--- src/rtl/uart_cmd_parser.sv ---
// uart_cmd_parser: decodes single-byte commands from a UART receiver.
//
// Byte protocol (only bytes strobed by rx_done are looked at):
//   CMD_RUN   -> one-cycle uart_enable pulse
//   CMD_CLEAR -> one-cycle uart_clear pulse
//   CMD_MODE  -> toggles uart_mode (MODE_TOGGLE=1) or pulses it (MODE_TOGGLE=0)
//   CMD_SET   -> opens a decimal argument of up to ARG_DIGITS digits, closed by
//                CR/LF. arg_value takes the value, saturated to ARG_W bits.
//   CR/LF in idle are ignored; anything else in idle pulses cmd_error.
//   A partial argument idle for TIMEOUT cycles is aborted with cmd_error.
//
// Ports:
//   clk, rst        clock, synchronous active-high reset
//   rx_data[7:0]    received byte, valid with rx_done
//   rx_done         one-cycle byte strobe
//   uart_enable     pulse on CMD_RUN
//   uart_clear      pulse on CMD_CLEAR
//   uart_mode       level or pulse on CMD_MODE
//   arg_value       last accepted argument, held between commands
//   arg_valid       pulse when arg_value updates
//   cmd_error       pulse on a rejected byte or a timeout
//   busy            high while an argument is being collected
// All outputs are registered; they respond one cycle after the rx_done sample.

module uart_cmd_parser #(
    parameter logic [7:0]  CMD_RUN     = 8'h72,
    parameter logic [7:0]  CMD_MODE    = 8'h6D,
    parameter logic [7:0]  CMD_CLEAR   = 8'h63,
    parameter logic [7:0]  CMD_SET     = 8'h73,
    parameter int unsigned ARG_W       = 14,
    parameter int unsigned ARG_DIGITS  = 4,
    parameter int unsigned TIMEOUT     = 1_000_000,
    parameter bit          MODE_TOGGLE = 1'b1
) (
    input  logic             clk,
    input  logic             rst,
    input  logic [7:0]       rx_data,
    input  logic             rx_done,
    output logic             uart_enable,
    output logic             uart_clear,
    output logic             uart_mode,
    output logic [ARG_W-1:0] arg_value,
    output logic             arg_valid,
    output logic             cmd_error,
    output logic             busy
);

    // Accumulator is wide enough for 10^ARG_DIGITS - 1.
    localparam int unsigned ACC_W = $clog2(10 ** ARG_DIGITS);
    localparam int unsigned CNT_W = $clog2(ARG_DIGITS + 1);
    localparam int unsigned TMO_W = $clog2(TIMEOUT);
    localparam int unsigned CMP_W = (ACC_W > ARG_W) ? ACC_W : ARG_W;

    typedef enum logic [0:0] {StIdle, StArg} state_e;

    state_e           state;
    logic [ACC_W-1:0] acc;
    logic [CNT_W-1:0] count;
    logic [TMO_W-1:0] tmo_cnt;

    logic             is_digit;
    logic             is_eol;
    logic [ACC_W-1:0] acc_next;
    logic [ARG_W-1:0] arg_sat;

    always_comb begin
        is_digit = (rx_data >= 8'h30) && (rx_data <= 8'h39);
        is_eol   = (rx_data == 8'h0D) || (rx_data == 8'h0A);
        // Low nibble of an ASCII digit is its value; the product cannot overflow
        // because a digit is only accepted while count < ARG_DIGITS.
        acc_next = acc * ACC_W'(10) + ACC_W'(rx_data[3:0]);
        if (CMP_W'(acc) > CMP_W'({ARG_W{1'b1}})) begin
            arg_sat = {ARG_W{1'b1}};
        end else begin
            arg_sat = ARG_W'(acc);
        end
    end

    always_ff @(posedge clk) begin
        if (rst) begin
            state       <= StIdle;
            acc         <= '0;
            count       <= '0;
            tmo_cnt     <= '0;
            uart_enable <= 1'b0;
            uart_clear  <= 1'b0;
            uart_mode   <= 1'b0;
            arg_value   <= '0;
            arg_valid   <= 1'b0;
            cmd_error   <= 1'b0;
            busy        <= 1'b0;
        end else begin
            uart_enable <= 1'b0;
            uart_clear  <= 1'b0;
            arg_valid   <= 1'b0;
            cmd_error   <= 1'b0;
            if (!MODE_TOGGLE) begin
                uart_mode <= 1'b0;
            end

            case (state)
                StIdle: begin
                    if (rx_done) begin
                        if (rx_data == CMD_RUN) begin
                            uart_enable <= 1'b1;
                        end else if (rx_data == CMD_CLEAR) begin
                            uart_clear <= 1'b1;
                        end else if (rx_data == CMD_MODE) begin
                            uart_mode <= MODE_TOGGLE ? ~uart_mode : 1'b1;
                        end else if (rx_data == CMD_SET) begin
                            state   <= StArg;
                            busy    <= 1'b1;
                            acc     <= '0;
                            count   <= '0;
                            tmo_cnt <= '0;
                        end else if (!is_eol) begin
                            cmd_error <= 1'b1;
                        end
                    end
                end

                StArg: begin
                    if (rx_done) begin
                        // A byte landing on the timeout cycle takes priority.
                        tmo_cnt <= '0;
                        if (is_digit && (count < CNT_W'(ARG_DIGITS))) begin
                            acc   <= acc_next;
                            count <= count + 1'b1;
                        end else if (is_eol && (count != '0)) begin
                            arg_value <= arg_sat;
                            arg_valid <= 1'b1;
                            state     <= StIdle;
                            busy      <= 1'b0;
                        end else begin
                            // Too many digits, empty argument, or a stray byte.
                            cmd_error <= 1'b1;
                            state     <= StIdle;
                            busy      <= 1'b0;
                        end
                    end else if (tmo_cnt == TMO_W'(TIMEOUT - 1)) begin
                        cmd_error <= 1'b1;
                        state     <= StIdle;
                        busy      <= 1'b0;
                    end else begin
                        tmo_cnt <= tmo_cnt + 1'b1;
                    end
                end

                default: begin
                    state <= StIdle;
                    busy  <= 1'b0;
                end
            endcase
        end
    end

endmodule

--- config.mk ---
export PLATFORM = ihp-sg13g2
export DESIGN_NAME = uart_cmd_parser
export DESIGN_NICKNAME = d
export VERILOG_FILES = /design/src/rtl/uart_cmd_parser.sv
export SDC_FILE = /design/constraint.sdc
export NUM_CORES = 1
export LEC_CHECK = 0
export BUFFER_PORTS_ARGS = -buffer_cell sg13g2_buf_1
export CORE_MARGIN = 24
export CORE_UTILIZATION = 30
export CTS_CLUSTER_SIZE = 6
export DETAILED_ROUTE_END_ITERATION = 12
export PLACE_DENSITY_LB_ADDON = 0.25
export SETUP_SLACK_MARGIN = 0.4
export SKIP_CTS_REPAIR_TIMING = 1
export SLEW_MARGIN = 10
export SYNTH_ARGS = -nofsm -noshare
export SYNTH_HDL_FRONTEND = slang
export SYNTH_SLANG_ARGS = --single-unit
--- constraint.sdc ---
create_clock -name clk -period 4.3 [get_ports clk]
set_input_delay 0.43 -clock clk [delete_from_list [all_inputs] [get_ports clk]]
set_output_delay 0.43 -clock clk [all_outputs]
set_load 0.01 [all_outputs]
==> reports/metrics.yaml, run 1 <==
route:
  dr.first_iter.drc_count: 201
  ant_nets: 0
  drc: 0
  totalWireLength_mm: 13.46
  vias_per_cell: 5.907
  vias: 3633
  drt_first_pass_iters: 4
  wl_per_cell_um: 21.89
sta:
  worstMarginPinSlew_ns: 0.2659
  drv_fanout: 1
  fin_crit_ns: 2.162
  setup_tns_ns: 0
  max_freq_mhz: 462.6
  skew_ns: 0.005084
  hold_violations: 0
  maxSlewViolCount: 0
  period_share_pct: 50.27
  setup_viol: 0
  relSlewSlack_pct: 89.40
  rsz0062_at_grt: "no"
critical_path:
  crit_path_end_kind: "register"
  critical-path-max-stage-delay_ns: 0.24
  worstSetupPathType: "reg -> reg"
  crit_path_top_delay_cell: "nand3_1"
  cp_cell_sequence: "buf_1 > buf_1 > or3_1 > nand4_1 > nand3_1 > a221oi_1 > xnor2_1 > nand3_1 > a221oi_1 > nand2_2 > xnor2_1 > o21ai_1"
  path_max_fanout: 8
  crit_required_ns: 4.46
  r2r_start: "acc[4]"
  critical_path_arrival_ns: 2.33
  startpoint: "acc[4]"
  start_kind: "register"
logic_synthesis:
  yosys.area_share.simple_pct: 28.50
  synth_seq_cells: 58
  synth_area_um2: 7640
  yosysSeqAreaShare_pct: 37.19
  yosysWarnings: 1
  postSynthCellCount: 512
  synthDominantCellAreaShare_pct: 37.19
  syn_area_per_cell_um2: 14.92
  ys_top_cells_by_area: "dfrbpq_1 37%, nor2_1 6.4%, xnor2_1 5.9%, o21ai_1 4.9%, nand2_1 3.6%"
  synth_top_area_cell: "dfrbpq_1"
  synth_xor_area_share_pct: 9.120
  synth_compound_area_share_pct: 12.36
  synth_comb_area_leader: "simple AND/OR/NAND/NOR gates"
  synthMuxAreaShare_pct: 2.399
  synthFlopType: "dfrbpq_1"
  ys_types: 40
global_route:
  grt_max_degree: 17
  metal2_usage_pct: 11.37
  grt_pass1_vias: 3631
  use_metal4_pct: 0.2576
  track_usage_pct: 4.395
  grt-busiest-layer: "Metal2"
  metal3_usage_pct: 6.522
  antenna_found_initial: 0
  overflow: 0
  grt_pass1_wl_mm: 22.18
cells_and_area:
  post-route-util_pct: 34.92
  diodes: 0
  finalNonFillerCells: 615
  syn_to_final_growth_pct: 12.87
  final_cell_mix: "67 x nor2_1, 67 x buf_1, 58 x dfrbpq_1, 58 x tiehi, 41 x o21ai_1"
  layout.nets: 622
  layout-drive-gt1-share_pct: 5.041
clock_tree:
  tritoncts: "done"
  cts-root-buf: "buf_8"
  clk_path_buf_depth: 2
  cts_num_sinks: 58
  clk_latency_ns: 0.29
  clkSlewWorstSetupHoldPaths_ns: 0.03
  cts_htree_levels: 4
  cts_buffers: 17
run_status:
  status: "finished, violations left"
  violations: "max-fanout violations"
floorplanning:
  n_tap_cell: 0
  fp.dieW_um: 207.6
  die-area_um2: 43090
  top_level_ports: 31
  num_rows: 41
  die_h_um: 207.6
  core_area_um2: 24700
  initial_core_util_pct: 30.94
power:
  p_total_mw: 1.527
  peakVddDrop_mv: 2.606
  powerDensity_nw_per_um2: 177.1
  p_leak_nw: 1033
place:
  numPortBuffers: 30
  hpwl_mm: 10.42
  place_inst: 592
  gp_congestion: 0.4427
run:
  max_cap_violations: 0
worst_hold_path:
  hold_class: "reg -> reg"
  worst_hold_startpoint: "busy"
[area by class of cell]
cell class | count | area, µm²
clock buffers | 17 | 749.3
clock inverters | 6 | 32.66
fillers | 1648 | 16070
inverters | 15 | 90.72
multi-input cells | 394 | 4003
flip-flops and latches | 58 | 2841
tie cells | 58 | 420.9
repair buffers | 67 | 486.3
[routing by layer]
layer	part of all wire, %	wire (µm)	vias to the layer above
Metal1	-	-	1940
Metal3	40	5423	73
Metal2	56	7601	1620
Metal5	0	0	-
Metal4	3.2	437	0
[state kept, by name (all words and copies together) (netlist names)]
signal	count
tmo_cnt	20
acc	14
arg_value	14
count	3
arg_valid	1
busy	1
cmd_error	1
state	1
uart_clear	1
uart_enable	1
uart_mode	1
[logic make-up (layout without fill, tap and decap cells)]
logic type | count (synthesis) | after routing
AOI/OAI and AO/OA | 93 | 93
xor gates and xnor gates | 48 | 48
buffers and inverters | 59 | 105
DFF | 58 | 58
muxes | 10 | 10
other | 1 | 58
and+or+nand+nor | 243 | 243
[synth_stat cells (all sizes together), types with 5 or more instances]
cell / count
nand2: 40
mux2: 10
inv: 15
a221oi: 7
and2: 9
nand3: 20
nor3: 13
nor2: 69
a21o: 6
or3: 7
nor2b: 28
a21oi: 22
nand4: 17
nand3b: 5
nand2b: 10
xor2: 17
or2: 6
dfrbpq: 58
xnor2: 31
nor4: 5
a22oi: 17
o21ai: 41
buf: 44
and3: 8
[metrics by stage]
stage | hold WS, ns | worst slack (ns) | area (µm²)
detailed placement | 0.2973 | 2.115 | 7842
global route | 0.3265 | 1.910 | 8624
global placement | 0.3013 | 2.110 | 7842
CTS | 0.3048 | 2.177 | 8624
floorplan | 0.2731 | 2.494 | 8054
finish | 0.2993 | 2.138 | 8624
[power breakdown]
part / switching [mW] / internal (mW) / total (mW)
combinational: 0.0180 / 0.00646 / 0.0245
sequential: 0.000126 / 0.731 / 0.731
clock: 0.211 / 0.559 / 0.771
[path summary, 6_finish.rpt]
path / end / slack [ns] / depth (start not counted)
max: acc[13] / 2.14 / 12
min: busy / 0.30 / 2
max reg2reg: acc[13] / 2.14 / 12
min reg2reg: busy / 0.30 / 2
[worst max-delay path: cells and delay by family (launching register included)]
family / cells / cell delay, ns
and+or+nand+nor: 5 / 0.74
AOI/OAI and AO/OA: 3 / 0.50
buffers and inverters: 2 / 0.32
xor gates and xnor gates: 2 / 0.28
DFF: 1 / 0.20
(Power assumes the default switching activity.)
==> run 2, diff against run 1 <==
ABC_AREA = 1   (was not set)
clock period = 2.2 ns   (was 4.3 ns; I/O delays follow)
==> reports/metrics.yaml, run 2 <==
run_status:
  status: "finished, violations left"
  violations: "max-fanout violations"
sta:
  skew_ns: 0.004586  # -0.0004982 ns
  fin_crit_ns: 1.711  # -0.4505 ns
  hold_violations: 0  # unchanged
  period_share_pct: 77.79  # +28 points
  relSlewSlack_pct: 87.07  # -2.3 points
  setup_tns_ns: 0  # unchanged
  rsz0062_at_grt: "yes"
  maxSlewViolCount: 0  # unchanged
  setup_viol: 0  # unchanged
  drv_fanout: 1  # unchanged
  max_freq_mhz: 584.3  # +26%
  worstMarginPinSlew_ns: 0.3241  # +0.05823 ns
cells_and_area:
  layout-drive-gt1-share_pct: 12.04  # +7.0 points
  largest_register: "tmo_cnt"
  multiInputGateArea_um2: 3035  # -24%
  layout.nets: 605  # -2.7%
  syn_to_final_growth_pct: 20.49
  diodes: 0  # unchanged
  post-route-util_pct: 37.38  # +2.5 points
  largest_reg_flops: 20  # unchanged
  final_cell_mix: "79 x inv_1, 60 x nand2_1, 58 x tiehi"
  ff_latch_area_um2: 2859  # +0.64%
  fillers: 1382  # -16%
  top_regs: "tmo_cnt: 20 flops, acc: 14 flops, arg_value: 14 flops"
  final_common_cell: "inv_1"
  finalNonFillerCells: 598  # -2.8%
logic_synthesis:
  synthMuxAreaShare_pct: 0  # -2.4 points
  synth_most_common_cell: "inv_1"
  synthDominantCellAreaShare_pct: 43.13  # +5.9 points
  synthTopCellsByCount: "73 x inv_1, 60 x nand2_1, 58 x dfrbpq_1, 47 x a21oi_1, 41 x nor2_1"
  ys_top_cells_by_area: "dfrbpq_1 43%, nand2_1 6.6%, a21oi_1 6.5%, inv_1 6.0%, nor2_1 4.5%"
  synth_seq_cells: 58  # unchanged
  yosys.area_share.simple_pct: 30.32  # +1.8 points
  postSynthCellCount: 482  # -5.9%
  synth_area_um2: 6588  # -14%
  synth_compound_area_share_pct: 10.69  # -1.7 points
  synthFlopType: "dfrbpq_1"
  synth_xor_area_share_pct: 5.067  # -4.1 points
  yosysWarnings: 1  # unchanged
  synth_comb_area_leader: "simple AND/OR/NAND/NOR gates"
  synth_top_area_cell: "dfrbpq_1"
  syn_area_per_cell_um2: 13.67  # -8.4%
  ys_types: 28  # -30%
  yosysSeqAreaShare_pct: 43.13  # +5.9 points
route:
  ant_nets: 0  # unchanged
  totalWireLength_mm: 11.26  # -16%
  wl_per_cell_um: 18.82  # -14%
  drt_first_pass_iters: 4  # unchanged
  wl_metal3_mm: 5.129  # -5.4%
  vias: 3102  # -15%
  vias_per_cell: 5.187  # -12%
  wl_metal4_um: 157  # -64%
  drc: 0  # unchanged
  dr.first_iter.drc_count: 90  # -55%
  wl_metal2_mm: 5.969  # -21%
power:
  p_leak_nw: 862.2  # -17%
  powerDensity_nw_per_um2: 376.0  # +110%
  peakVddDrop_mv: 2.682  # +2.9%
place:
  hpwl_mm: 8.558  # -18%
  gp_congestion: 0.4963  # +12%
  numPortBuffers: 30  # unchanged
  place_inst: 562  # -5.1%
clock_tree:
  cts_htree_levels: 4  # unchanged
  cts_num_sinks: 58  # unchanged
  tritoncts: "done"
  cts-root-buf: "buf_8"
  cts_buffers: 17  # unchanged
  clkSlewWorstSetupHoldPaths_ns: 0.03  # about the same
  clk_path_buf_depth: 2  # unchanged
  clk_latency_ns: 0.29  # about the same
floorplanning:
  n_tap_cell: 0  # unchanged
  core_area_um2: 21240  # -14%
  die_h_um: 196.2  # -5.5%
  fp.dieW_um: 196.2  # -5.5%
  top_level_ports: 31  # unchanged
  initial_core_util_pct: 31.02  # +0.088 points
  num_rows: 38  # -7.3%
  die-area_um2: 38490  # -11%
global_route:
  overflow: 0  # unchanged
  grt_max_degree: 17  # unchanged
  track_usage_pct: 4.069  # -0.33 points
  antenna_found_initial: 0  # unchanged
  grt_pass1_vias: 3122  # -14%
  grt_pass1_wl_mm: 18.24  # -18%
critical_path:
  path_max_fanout: 4  # -4
  crit_required_ns: 2.37  # -2.09 ns
  crit_path_end_kind: "register"
  crit_path_top_delay_cell: "dfrbpq_2"
  cp_cell_sequence: "nand3_1 > nor2b_2 > nand2_2 > nor2b_2 > inv_2 > nor3_2 > inv_1 > nor3_2 > nand3_1 > nor2b_1 > nand3_1 > nor3_2 > nand3_1 > inv_2 > o21ai_1 > a21oi_1"
  start_kind: "register"
  critical_path_arrival_ns: 1.88  # -0.45 ns
  worstSetupPathType: "reg -> reg"
  critical-path-max-stage-delay_ns: 0.19  # -0.05 ns
  crit_path_frequent_cell: "nand3_1"
  worstRegToRegCells: 16  # +4
run:
  max_cap_violations: 0  # unchanged
worst_hold_path:
  hold_class: "in -> reg"
  worstHoldPathCells: 3  # +1
## run 2: per-layer routing
metal | part of all wire (%) | up-vias | global-route usage, %
Metal3 | 46 | 35 | 6.983
Metal5 | 0 | - | 0
Metal1 | - | 1745 | -
Metal4 | 1.4 | 0 | 0
Metal2 | 53 | 1322 | 9.548
## run 2: worst max-delay path, delay by kind of cell (launching register included)
kind,cells,cell delay (ns)
and+or+nand+nor,11,1.09
buffers and inverters,3,0.16
AOI/OAI and AO/OA,2,0.13
DFF,1,0.19
## run 2: logic make-up after synthesis
kind of cell	Yosys count
AOI/OAI and AO/OA	77
xor gates and xnor gates	23
buffers and inverters	98
DFF	58
other	1
and+or+nand+nor	225
## run 2: metrics by stage
stage | hold WS (ns) | area, µm² | worst slack [ns] | total power [mW]
after floorplan | 0.2628 | 7002 | 0.5753 | 1.475
after global routing | 0.1806 | 7938 | 0.3291 | 3.077
after detailed placement | 0.2768 | 7044 | 0.3354 | 1.491
after CTS | 0.1662 | 7826 | 0.4502 | 3.013
after global placement | 0.2745 | 7044 | 0.3569 | 1.491
final | 0.1774 | 7938 | 0.4887 | 2.985
## run 2: final timing paths
check | from | slack [ns] | end
max | tmo_cnt[0] | 0.49 | tmo_cnt[19]
min | rx_data[0] | 0.18 | acc[0]
max reg2reg | tmo_cnt[0] | 0.49 | tmo_cnt[19]
min reg2reg | arg_value[8] | 0.28 | arg_value[8]
## run 2: final cells by class
| type | instances | area share [%] |
|---|---|---|
| Clock buffer | 17 | 9.440 |
| Clock inverter | 6 | 0.4114 |
| Sequential cell | 58 | 36.02 |
| Tie cell | 58 | 5.303 |
| Inverter | 77 | 5.371 |
| Timing Repair Buffer | 57 | 5.211 |
| Multi-Input combinational cell | 325 | 38.24 |
## run 2: power breakdown
| group | internal (mW) | total, mW | switching, mW |
|---|---|---|---|
| registers | 1.43 | 1.43 | 0.000425 |
| logic | 0.0119 | 0.0503 | 0.0384 |
| clock network | 1.09 | 1.50 | 0.410 |
